==> config.mk <==
export PLATFORM = ihp-sg13g2
export DESIGN_NAME = instruction_fetch
export DESIGN_NICKNAME = d
export VERILOG_FILES = /design/src/rtl/instruction_fetch_pkg.sv /design/src/rtl/instruction_fetch_halt_ctrl.sv /design/src/rtl/instruction_fetch.sv
export SDC_FILE = /design/constraint.sdc
export NUM_CORES = 1
export LEC_CHECK = 0
export ABC_AREA = 0
export BUFFER_PORTS_ARGS = -buffer_cell sg13g2_buf_2
export CAP_MARGIN = 20
export CORE_ASPECT_RATIO = 0.7
export CORE_MARGIN = 20
export CORE_UTILIZATION = 53
export CTS_CLUSTER_SIZE = 6
export DETAILED_ROUTE_END_ITERATION = 10
export GPL_TIMING_DRIVEN = 0
export PLACE_DENSITY_LB_ADDON = 0.05
export SLEW_MARGIN = 20
export SYNTH_ARGS = -nofsm -noshare
export SYNTH_HDL_FRONTEND = slang
export SYNTH_SLANG_ARGS = --single-unit
==> constraint.sdc <==
create_clock -name clk -period 1.5 [get_ports clk]
set_clock_uncertainty 0.2 [all_clocks]
set_input_delay 0.15 -clock clk [delete_from_list [all_inputs] [get_ports clk]]
set_output_delay 0.15 -clock clk [all_outputs]
set_load 0.02 [all_outputs]
==> src/rtl/instruction_fetch_pkg.sv <==
// Shared CPU definitions for the fetch stage.
// Covers instruction field widths, the HALT opcode, the NOP encoding, and the
// PC/instruction word types. It also provides a helper that extracts the opcode.
package instruction_fetch_pkg;

    localparam int OPC_W   = 5;
    localparam int IMM_W   = 4;
    localparam int INSTR_W = OPC_W + IMM_W;
    localparam int PC_W    = 16;

    localparam logic [OPC_W-1:0]   OP_HALT   = 5'b11010;
    localparam logic [INSTR_W-1:0] INSTR_NOP = '0;

    typedef logic [PC_W-1:0]    pc_t;
    typedef logic [INSTR_W-1:0] instr_t;

    // The opcode occupies the top OPC_W bits and the immediate fills the rest.
    function automatic logic [OPC_W-1:0] opcode_of(input instr_t instr);
        return instr[INSTR_W-1:IMM_W];
    endfunction

endpackage

==> src/rtl/instruction_fetch_halt_ctrl.sv <==
// Halt controller for the fetch stage. It runs the RUN/DRAIN/HALTED FSM and
// its drain counter.
//   clk, reset     : clock, synchronous active-high reset
//   stall          : hold state and counter
//   redirect       : cancels a speculative halt (ignored once HALTED)
//   halt_fetch     : the current ROM word carries the HALT opcode
//   pc_freeze      : the PC must not advance this edge
//   inject_bubble  : IF/ID receives NOP/invalid instead of the ROM word
//   halted         : core has committed to halt
module fetch_halt_ctrl #(
    parameter int DRAIN_CYCLES = 3
) (
    input  logic clk,
    input  logic reset,
    input  logic stall,
    input  logic redirect,
    input  logic halt_fetch,
    output logic pc_freeze,
    output logic inject_bubble,
    output logic halted
);

    localparam int CNT_W = (DRAIN_CYCLES < 2) ? 1 : $clog2(DRAIN_CYCLES + 1);

    localparam logic [1:0] ST_RUN    = 2'd0;
    localparam logic [1:0] ST_DRAIN  = 2'd1;
    localparam logic [1:0] ST_HALTED = 2'd2;

    logic [1:0]       state;
    logic [CNT_W-1:0] count;

    always_ff @(posedge clk) begin
        if (reset) begin
            state <= ST_RUN;
            count <= '0;
        end else if (state == ST_HALTED) begin
            // Terminal state: only reset leaves it.
            state <= ST_HALTED;
        end else if (redirect) begin
            // A redirect resolved downstream means the HALT was on a wrong path.
            state <= ST_RUN;
            count <= '0;
        end else if (!stall) begin
            case (state)
                ST_RUN: begin
                    if (halt_fetch) begin
                        state <= ST_DRAIN;
                        count <= CNT_W'(DRAIN_CYCLES);
                    end
                end
                ST_DRAIN: begin
                    // The edge that takes the count to zero also commits the halt.
                    if (count <= CNT_W'(1)) begin
                        state <= ST_HALTED;
                        count <= '0;
                    end else begin
                        count <= count - CNT_W'(1);
                    end
                end
                default: begin
                    state <= ST_RUN;
                    count <= '0;
                end
            endcase
        end
    end

    assign halted        = (state == ST_HALTED);
    assign inject_bubble = (state == ST_DRAIN);
    // While in RUN, the PC holds on the HALT word itself, so the drained core parks on it.
    assign pc_freeze     = (state != ST_RUN) || halt_fetch;

endmodule

==> src/rtl/instruction_fetch.sv <==
// Fetch stage of the 9-bit-instruction pipelined CPU.
// It owns the PC, addresses the combinational ROM, and registers the returned
// word into the IF/ID latch for decode. It also handles stall, redirect and
// the halt drain.
//   clk, reset    : clock, synchronous active-high reset
//   stall         : hold PC and IF/ID
//   redirect      : taken branch/jump; redirect_pc is the new fetch address
//   rom_instr     : ROM word at pc (combinational)
//   pc            : fetch address
//   if_id_instr   : registered instruction to decode
//   if_id_pc      : PC of if_id_instr
//   if_id_valid   : 1 = real fetch, 0 = bubble
//   halted        : core has committed to halt
module instruction_fetch
    import instruction_fetch_pkg::*;
#(
    parameter logic [PC_W-1:0]    RESET_PC     = 16'd1,
    parameter int                 DRAIN_CYCLES = 3,
    parameter logic [INSTR_W-1:0] NOP_INSTR    = INSTR_NOP
) (
    input  logic               clk,
    input  logic               reset,
    input  logic               stall,
    input  logic               redirect,
    input  logic [PC_W-1:0]    redirect_pc,
    input  logic [INSTR_W-1:0] rom_instr,
    output logic [PC_W-1:0]    pc,
    output logic [INSTR_W-1:0] if_id_instr,
    output logic [PC_W-1:0]    if_id_pc,
    output logic               if_id_valid,
    output logic               halted
);

    logic halt_fetch;
    logic pc_freeze;
    logic inject_bubble;

    assign halt_fetch = (opcode_of(rom_instr) == OP_HALT);

    fetch_halt_ctrl #(
        .DRAIN_CYCLES (DRAIN_CYCLES)
    ) u_halt_ctrl (
        .clk           (clk),
        .reset         (reset),
        .stall         (stall),
        .redirect      (redirect),
        .halt_fetch    (halt_fetch),
        .pc_freeze     (pc_freeze),
        .inject_bubble (inject_bubble),
        .halted        (halted)
    );

    always_ff @(posedge clk) begin
        if (reset) begin
            pc          <= RESET_PC;
            if_id_instr <= NOP_INSTR;
            if_id_pc    <= '0;
            if_id_valid <= 1'b0;
        end else if (halted) begin
            // Frozen: redirect and stall no longer matter.
            pc <= pc;
        end else if (redirect) begin
            // The word in flight belongs to the wrong path, so it is dropped.
            pc          <= redirect_pc;
            if_id_instr <= NOP_INSTR;
            if_id_valid <= 1'b0;
        end else if (!stall) begin
            if (inject_bubble) begin
                if_id_instr <= NOP_INSTR;
                if_id_valid <= 1'b0;
            end else begin
                if_id_instr <= rom_instr;
                if_id_pc    <= pc;
                if_id_valid <= 1'b1;
                if (!pc_freeze)
                    pc <= pc + 16'd1;
            end
        end
    end

endmodule

## After elaboration in Yosys (flattened, before gate mapping)

Index checks and enable logic that the tools add are counted.

- Bits in registers: 46
- Input bits: 29
- Output and inout port bits: 43
- Logic and storage cells: 57

- Add/sub/neg operators: 2
- Order comparisons: 1
- Eq/ne operators: 12
- Mux-type cells: 21
- Bitwise logic cells: 4
- Reductions and logical operators: 10

Operators with widths:

| operator | number |
|---|---|
| 16-bit two-way mux | 4 |
| 9-bit two-way mux | 3 |
| 2-bit two-way mux | 9 |
| 16-bit by 1-bit adder with 16-bit output, second input constant | 1 |
| 3-bit AND reduction | 3 |
| 4-bit by 3-bit inequality test with 1-bit output, second input constant | 2 |
| 2-bit one-hot mux with 2 select lines | 2 |
| 4-bit AND reduction | 2 |
| 2-bit by 1-bit inequality test with 1-bit output, second input constant | 3 |
| 5-bit equality test, second input constant | 1 |
| 2-bit inequality test, second input constant | 2 |
| 1-bit NOT | 4 |
| 1-bit two-way mux | 3 |
| 3-bit by 1-bit inequality test with 1-bit output, second input constant | 1 |
| 3-bit by 2-bit inequality test with 1-bit output, second input constant | 1 |
| 3-bit OR reduction | 1 |
| 2-bit by 1-bit equality test with 1-bit output, second input constant | 1 |
| 2-bit equality test, second input constant | 1 |
| 2-bit by 1-bit less-or-equal comparator with 1-bit output, second input constant | 1 |
| 2-bit zero test | 1 |
| 2-bit AND reduction | 1 |
| 2-bit nonzero test | 1 |
| 2-bit by 1-bit subtractor with 2-bit output, second input constant | 1 |
| 1-bit logical OR | 1 |

## Longest topological paths before layout

Gate-level depths: netlist (run 1).

- Word-level depth: 6
- Depth in mapped cells: 7
- Gate-level depth less buffers: 6

## By module

Synthesis (run 1) repeated with hierarchy kept, for this count alone.

- Cell total of the unflattened synthesis: 306
- Area total of the unflattened synthesis: 4729.7 µm²

By module, submodules not included:

| module | times used | cells an instance | area an instance (µm²) |
|---|---|---|---|
| instruction_fetch | 1 | 274 | 4243.5 |
| fetch_halt_ctrl | 1 | 32 | 486.2 |

## Least setup slack after synthesis (run 1)

OpenSTA, ideal clock, no wires.

- Kind: register -> register
- From: reg pc[4]
- To: reg pc[13]
- Arrival time: 1152 ps
- Data required time: 1178 ps
- Slack: 26 ps
- Cell stages (with the launch flop): 6
- Path buffers: 0
- Period minus slack after synthesis: 1474 ps
- Cells stage by stage: dfrbpq_1 -> nand4_1 -> nor4_2 -> nand4_1 -> a21o_1 -> a21oi_1

- Longest elaborated chain between the ends: 5

Ends and longest elaborated chain:

| what | line | RTL |
|---|---|---|
| start, declared | instruction_fetch.sv:27 | `output logic [PC_W-1:0] pc,` |
| start signal, assigned | instruction_fetch.sv:61 | `pc <= pc;` |
| start signal, assigned | instruction_fetch.sv:64 | `pc <= redirect_pc;` |
| start signal, assigned | instruction_fetch.sv:76 | `pc <= pc + 16'd1;` |
| 16-bit by 1-bit adder with 16-bit output | instruction_fetch.sv:76 |  |
| 16-bit two-way mux | instruction_fetch.sv:75 | `if (!pc_freeze)` |
| 16-bit two-way mux | instruction_fetch.sv:68 | `if (inject_bubble) begin` |
| 16-bit two-way mux | instruction_fetch.sv:67 | `end else if (!stall) begin` |
| 16-bit two-way mux | instruction_fetch.sv:62 | `end else if (redirect) begin` |

No other way between the ends. The select of a mux whose other input is x is not followed.
A chain may end at the register's enable or synchronous reset.

## Worst setup path in the final report (run 1)

- From: reg pc[0]
- To: reg pc[15]

The elaborated chain is that of the path after synthesis.

==> results.json, run 1 <==
{
  "status": "finished, final reports clean",
  "reg2reg_slack_ps": 60,
  "path_clk_slew_ps": 50,
  "clockBufferDepth": 2,
  "syn-cell-area_um2": 4490,
  "dp_hpwl_um": 8920,
  "wl_metal2_um": 5800,
  "ys_types": 31,
  "ios": 72,
  "arrival_ps": 1350,
  "r2r_start": "pc[0]",
  "numCtsBuffers": 9,
  "cts_max_level": 3,
  "cp-start-kind": "flip-flop",
  "reg2reg_depth": 7,
  "crit_fanout": 8,
  "required_ps": 1400,
  "antenna_found_initial": 0,
  "min_to": "pc[8]",
  "final_common_cell": "buf_2",
  "pwr_density_cell_nw_per_um2": 411,
  "fmax_mhz": 692,
  "setup_viol": 0,
  "total_power_w": 0.00257,
  "place_congestion": 0.528,
  "final_layout_size_suffix_gt1_share_pct": 25.4,
  "maxSlewViolCount": 0,
  "grtUsageTotal_pct": 9.34,
  "grt_pass1_wl_um": 18200,
  "start_util_pct": 57.1,
  "cts_tree": "done",
  "cp-end-kind": "flip-flop",
  "rows": 19,
  "dieWidth_um": 150,
  "metal4_length_um": 1020,
  "dieArea_um2": 17500,
  "final_cell_mix": "buf_2, tiehi, nand2_1",
  "relSlewSlack_pct": 90.2,
  "slowest_delay_ps": 260,
  "whs_path_depth": 4,
  "ant_nets": 0,
  "drt_iter0_drc": 202,
  "grt_max_degree": 9,
  "place.port_buffers": 70,
  "yosys_warnings": 1,
  "top_layer": "Metal5",
  "p_leak_nw": 142,
  "wl_metal3_um": 5110,
  "synth-seq-area-share_pct": 50.2,
  "vias": 2692,
  "area_growth_syn_to_layout_pct": 39.3,
  "avgSynthCellArea_um2": 15.4,
  "peakVddDrop_mv": 6.86,
  "synthCells": 291,
  "grt_overflow": 0,
  "hold_violations": 0,
  "slowest_stage": "nor4_1",
  "hp-class": "in2reg",
  "num-nets-final": 498,
  "drc": 0,
  "r2r_end": "pc[15]",
  "drt-pass1-iter-count": 4,
  "clkSinkCount": 46,
  "clockRootBuffer": "buf_4",
  "min_period_ps": 1440,
  "nWellTaps": 0,
  "wire_per_inst_um": 25.5,
  "crit_chain": "buf_8 -> buf_4 -> nand4_1 -> nor4_1 -> a22oi_1 -> nand2b_1 -> a21oi_1",
  "clk_latency_ps": 230,
  "holdWs_ps": 15.7,
  "fp.dieH_um": 117,
  "crit_type": "reg2reg",
  "routed_via_density": 5.74,
  "min_from": "redirect_pc[8]",
  "worstMarginPinSlew_ps": 246,
  "n_antenna_cell": 0,
  "synth-seq-cells": 46,
  "core-area_um2": 7860,
  "drv_fanout": 0,
  "routed_wl_um": 11900,
  "grt_pass1_vias": 2762,
  "timing.final.crit_share_pct": 96.3,
  "fillCellCount": 335,
  "drv_cap": 0
}
-- worst max-delay path: cells and delay by family (launching register included) --
kind | cells | cell delay, ps
DFF | 1 | 200
and+or+nand+nor | 3 | 550
buffers and inverters | 2 | 170
AOI/OAI and AO/OA | 2 | 190
-- registers in the layout, indices dropped and copies added, names as in the netlist --
| register | cells |
|---|---|
| u_halt_ctrl.state | 2 |
| pc | 16 |
| if_id_valid | 1 |
| if_id_pc | 16 |
| u_halt_ctrl.count | 2 |
| if_id_instr | 9 |
-- how the worst max path moves through the flow --
stage | end | start | depth (start not counted) | slack, ps
after global placement | pc[4] | u_halt_ctrl.state[0] | 7 | -180
final | pc[15] | pc[0] | 7 | 60
after global routing | pc[9] | u_halt_ctrl.state[0] | 8 | -9
after CTS | if_id_pc[8] | u_halt_ctrl.state[0] | 8 | 20
after floorplan | pc[13] | pc[4] | 5 | 30
after detailed placement | if_id_pc[8] | u_halt_ctrl.state[0] | 8 | -370
-- routing by layer --
layer   track usage, %  vias to the layer above
Metal2            23.1                     1176
Metal5               0                        -
Metal3            14.6                      154
Metal4           0.647                        2
Metal1               -                     1360
-- where the power goes --
group          switching [W]  internal, W
registers          0.0000340      0.00172
logic               0.000182     0.000147
clock network       0.000269     0.000225
-- per-stage QoR --
stage	TNS [ps]	worst slack [ps]	cell area, µm²	instances	utilization, %
after floorplan	0	26.0	4820	336	-
after global placement	-3660	-177	5450	406	69.3
after detailed placement	-10110	-375	5580	424	71.0
after CTS	0	24.7	6120	463	77.9
after global routing	-16.7	-8.55	6250	469	79.5
final	0	55.9	6250	469	79.5
-- kinds of logic (layout without fill, tap and decap cells) --
kind of cell | Yosys count | after routing | share of synthesized area [%]
compound gates | 89 | 89 | 19.7
flops | 46 | 46 | 50.2
simple gates | 123 | 123 | 23.4
other cells | 1 | 46 | 0.162
buf+inv | 32 | 165 | 6.51
-- final cells by class --
class | count | area (µm²) | area share (%)
Buffer | 17 | 209 | 3.34
Timing Repair Buffer | 123 | 1250 | 20.0
Tie cell | 46 | 334 | 5.34
Clock inverter | 2 | 10.9 | 0.174
Sequential cell | 46 | 2270 | 36.2
Inverter | 14 | 79.8 | 1.28
Clock buffer | 9 | 131 | 2.09
Multi-Input combinational cell | 212 | 1970 | 31.6
-- Yosys cell counts, drive strengths merged --
| cell type | count | area [µm²] |
|---|---|---|
| o21ai | 20 | 181 |
| a21o | 3 | 38.1 |
| dfrbpq | 46 | 2250 |
| a221oi | 4 | 58.1 |
| and2 | 4 | 36.3 |
| and3 | 1 | 12.7 |
| nor4 | 4 | 65.3 |
| nor3 | 7 | 63.5 |
| nor2 | 35 | 254 |
| nand3 | 3 | 27.2 |
| or4 | 1 | 14.5 |
| tiehi | 1 | 7.26 |
| and4 | 2 | 29.0 |
| nor2b | 1 | 9.07 |
| nand4 | 7 | 76.2 |
| nand2 | 41 | 301 |
| a22oi | 21 | 228 |
| nand2b | 13 | 118 |
| a21oi | 41 | 377 |
| nand3b | 2 | 25.4 |
| buf | 18 | 212 |
| inv | 14 | 79.8 |
| or2 | 2 | 20.0 |
-- timing repair --
action	in CTS	in global routing
setup buffers	10	5
endpoints found under the hold margin	18	1
hold buffers	19	1
setup endpoints to repair	42	37
resized for setup	7	21
pin swaps	4	4
Power figures use the tool's default switching activity.
==> run 2, diff against run 1 <==
--- a/config.mk
+++ b/config.mk
@@ -10,7 +10,7 @@
 export CAP_MARGIN = 20
 export CORE_ASPECT_RATIO = 0.7
 export CORE_MARGIN = 20
-export CORE_UTILIZATION = 53
+export CORE_UTILIZATION = 39
 export CTS_CLUSTER_SIZE = 6
 export DETAILED_ROUTE_END_ITERATION = 10
 export GPL_TIMING_DRIVEN = 0
==> results.json, run 2 (synthesis results as in run 1) <==
{
  "status": "finished, final reports clean",
  "grt_pass1_wl_um": 18700,
  "timing.final.crit_share_pct": 96.5,
  "final_layout_size_suffix_gt1_share_pct": 24.4,
  "fmax_mhz": 691,
  "arrival_ps": 1360,
  "cts_tree": "done",
  "num-nets-final": 508,
  "design_area_um2": 6390,
  "p_leak_nw": 325,
  "ios": 72,
  "relSlewSlack_pct": 91.1,
  "ant_nets": 0,
  "dieArea_um2": 21800,
  "rsz0062_at_grt": "true",
  "timing.final.ws_setup_ps": 53.1,
  "area_growth_syn_to_layout_pct": 42.4,
  "required_ps": 1410,
  "cts_max_level": 3,
  "dieWidth_um": 168,
  "drc": 0,
  "place_ws_ps": -388,
  "crit_fanout": 7,
  "start_util_pct": 40.4,
  "drt_iter0_drc": 180,
  "cp-end-kind": "flip-flop",
  "cp-start-kind": "flip-flop",
  "grtUsageTotal_pct": 7.61,
  "clk_latency_ps": 240,
  "top_regs": "if_id_pc (16), pc (16), if_id_instr (9)",
  "core-area_um2": 11100,
  "placed_area_um2": 5580,
  "peakVddDrop_mv": 10.5,
  "grt_overflow": 0,
  "routed_via_density": 5.65,
  "min_period_ps": 1450,
  "antenna_found_initial": 0,
  "numCtsBuffers": 9,
  "clockRootBuffer": "buf_4",
  "grt_pass1_vias": 2770,
  "final_cell_mix": "buf_2, tiehi, nand2_1, dfrbpq_1, a21oi_1",
  "dp_hpwl_um": 9120,
  "maxSlewViolCount": 0,
  "setup_viol": 0,
  "clockBufferDepth": 2,
  "final_common_cell": "buf_2",
  "pwr_density_cell_nw_per_um2": 407,
  "path_clk_slew_ps": 60,
  "vias": 2706,
  "drv_cap": 0,
  "wire_per_inst_um": 25.6,
  "hp-class": "in2reg",
  "n_antenna_cell": 0,
  "drv_fanout": 0,
  "place_congestion": 0.522,
  "total_power_w": 0.00260,
  "clkSinkCount": 46,
  "place.port_buffers": 70,
  "crit_type": "reg2reg",
  "rows": 23,
  "hold_violations": 0,
  "worstMarginPinSlew_ps": 224,
  "grt_max_degree": 9,
  "fp.dieH_um": 130,
  "drt-pass1-iter-count": 4,
  "nWellTaps": 0,
  "routed_wl_um": 12300
}
run 2: cell count changes in the layout (fill, tap and decap cells not counted), moves of 2 or more:
cell and change:
dlygate4sd3_1 +5, buf_1 +5, buf_2 -3, buf_4 +2
run 2: per-stage QoR:
stage	utilization, %	instances	hold WS [ps]	setup TNS [ps]
after global placement	49.1	406	86.2	-5120
after floorplan	-	336	78.4	0
after global routing	57.6	479	13.4	-25.2
after detailed placement	50.3	424	89.9	-9870
final	57.6	479	18.8	0
after CTS	56.4	474	2.36	-8.49
run 2: critical path: stages (launching register included):
cell,delay [ps]
dfrbpq_1,280
nand4_1,150
buf_2,120
nor4_2,80
buf_2,140
buf_1,100
a22oi_1,60
nand2b_1,100
a21oi_1,70
run 2: layer usage:
metal / GRT usage, % / routed length (µm)
Metal5: 0 / 23
Metal4: 0.0206 / 412
Metal3: 12.8 / 5720
Metal2: 18.2 / 6110
run 2: repair_timing:
item / 4_1_cts / 5_1_grt
pin swaps: 4 / 9
endpoints found under the hold margin: 25 / 0
resized for setup: 7 / 20
hold buffers: 25 / 0
setup buffers: 15 / 5
setup endpoints to repair: 41 / 39
run 2: final cells by class:
cell class                 count  area [µm²]
buffer                        17         207
clock buffer                   9         131
clock inverter                 2        10.9
fill                         652        4710
inverter                      14        79.8
multi-input combinational    212        1970
sequential                    46        2260
tie                           46         334
timing repair buffer         133        1390
run 2: path summary, 6_finish.rpt:
| path | start | to | slack, ps | depth (start not counted) |
|---|---|---|---|---|
| worst max register to register | pc[6] | pc[11] | 50 | 8 |
| worst min register to register | if_id_pc[3] | if_id_pc[3] | 100 | 2 |
| worst min-delay path | redirect_pc[2] | pc[2] | 20 | 4 |
| worst max-delay path | pc[6] | pc[11] | 50 | 8 |
run 2: where the power goes:
| part | internal (W) | switching, W |
|---|---|---|
| sequential | 0.00171 | 0.0000344 |
| combinational | 0.000158 | 0.000182 |
| clock | 0.000225 | 0.000288 |
| total | 0.00210 | 0.000504 |
==> run 3, diff against run 2 <==
--- a/config.mk
+++ b/config.mk
@@ -14,7 +14,7 @@
 export CTS_CLUSTER_SIZE = 6
 export DETAILED_ROUTE_END_ITERATION = 10
 export GPL_TIMING_DRIVEN = 0
-export PLACE_DENSITY_LB_ADDON = 0.05
+export PLACE_DENSITY = 0.63
 export SLEW_MARGIN = 20
 export SYNTH_ARGS = -nofsm -noshare
 export SYNTH_HDL_FRONTEND = slang
==> results.json, run 3 (synthesis results as in run 1) <==
{
  "clkSinkCount": 46,
  "area_growth_syn_to_layout_pct": 41.0,
  "clockRootBuffer": "buf_4",
  "status": "finished, final reports clean",
  "cp-end-kind": "flip-flop",
  "nWellTaps": 0,
  "clk_latency_ps": 230,
  "min_period_ps": 1430,
  "cts_tree": "done",
  "drt_iter0_drc": 101,
  "required_ps": 1400,
  "fin_util_pct": 57.0,
  "start_util_pct": 40.4,
  "setup_viol": 0,
  "ant_nets": 0,
  "clockBufferDepth": 2,
  "dieWidth_um": 168,
  "n_antenna_cell": 0,
  "cts_max_level": 3,
  "final_common_cell": "buf_2",
  "routed_wl_um": 11200,
  "dp_cells": 424,
  "final_cell_mix": "buf_2, tiehi, dfrbpq_1",
  "place.port_buffers": 70,
  "hold_violations": 0,
  "crit_type": "reg2reg",
  "antenna_found_initial": 0,
  "numCtsBuffers": 9,
  "peakVddDrop_mv": 8.11,
  "dieArea_um2": 21800,
  "wire_per_inst_um": 23.4,
  "grt_pass1_wl_um": 17100,
  "rows": 23,
  "worstMarginPinSlew_ps": 225,
  "relSlewSlack_pct": 91.0,
  "crit_fanout": 8,
  "grt_max_degree": 9,
  "dp_hpwl_um": 8680,
  "ios": 72,
  "grt_pass1_vias": 2625,
  "p_leak_nw": 331,
  "drv_cap": 0,
  "drt-pass1-iter-count": 4,
  "fmax_mhz": 700,
  "core-area_um2": 11100,
  "grtUsageTotal_pct": 6.98,
  "path_clk_slew_ps": 50,
  "num-nets-final": 505,
  "hp-class": "in2reg",
  "fin_cells": 476,
  "drv_fanout": 0,
  "vias": 2543,
  "final_layout_size_suffix_gt1_share_pct": 23.3,
  "pwr_density_cell_nw_per_um2": 407,
  "arrival_ps": 1330,
  "grt_overflow": 0,
  "rsz0062_at_grt": "false",
  "fp.dieH_um": 130,
  "maxSlewViolCount": 0,
  "place_ws_ps": -342,
  "place_congestion": 0.525,
  "timing.final.crit_share_pct": 95.3,
  "drc": 0,
  "timing.final.ws_setup_ps": 71.2,
  "cp-start-kind": "flip-flop",
  "routed_via_density": 5.34,
  "total_power_w": 0.00258,
  "top_regs": "if_id_pc (16), pc (16), if_id_instr (9)"
}
run 3: timing repair:
item / 4_1_cts / 5_1_grt
resized for setup: 8 / 11
hold buffers: 24 / 2
pin swaps: 4 / 6
setup buffers: 9 / 8
setup endpoints to repair: 39 / 35
hold endpoints to repair: 23 / 2
run 3: stage by stage:
stage	hold slack [ps]	setup TNS, ps	area, µm²
6_report	15.8	0	6330
5_1_grt	5.47	0	6330
4_1_cts	0.429	0	6210
3_5_place_dp	87.5	-8990	5580
3_3_place_gp	84.1	-4660	5450
2_1_floorplan	78.4	0	4820
run 3: worst paths after layout:
kind	startpoint	to	slack, ps	depth (start not counted)
setup reg to reg	pc[0]	pc[13]	70	7
hold / removal	redirect_pc[11]	pc[11]	20	4
setup / recovery	pc[0]	pc[13]	70	7
hold reg to reg	if_id_pc[11]	if_id_pc[11]	100	2
run 3: power breakdown:
group	internal, W	switching, W
Clock	0.000225	0.000280
Combinational	0.000153	0.000174
Sequential	0.00171	0.0000332
Total	0.00209	0.000487
run 3: final cells by class:
type	instances	area, µm²
multi-input combinational	212	1960
sequential	46	2260
fill	642	4770
clock inverter	2	10.9
tie	46	334
timing repair buffer	130	1360
inverter	14	79.8
buffer	17	209
clock buffer	9	131
run 3: routing by layer:
layer	up-vias	wire length [µm]	track usage, %
Metal2	1119	5340	15.2
Metal4	2	243	0
Metal5	-	8	0
Metal1	1383	-	-
Metal3	39	5570	12.9
run 3: critical path, cell delays in order, from the launching register on:
cell      delay (ps)
dfrbpq_2         210
buf_8             70
buf_2            120
nand2_2           80
nor4_2           220
nand4_1          160
a21o_1           140
a21oi_1           90
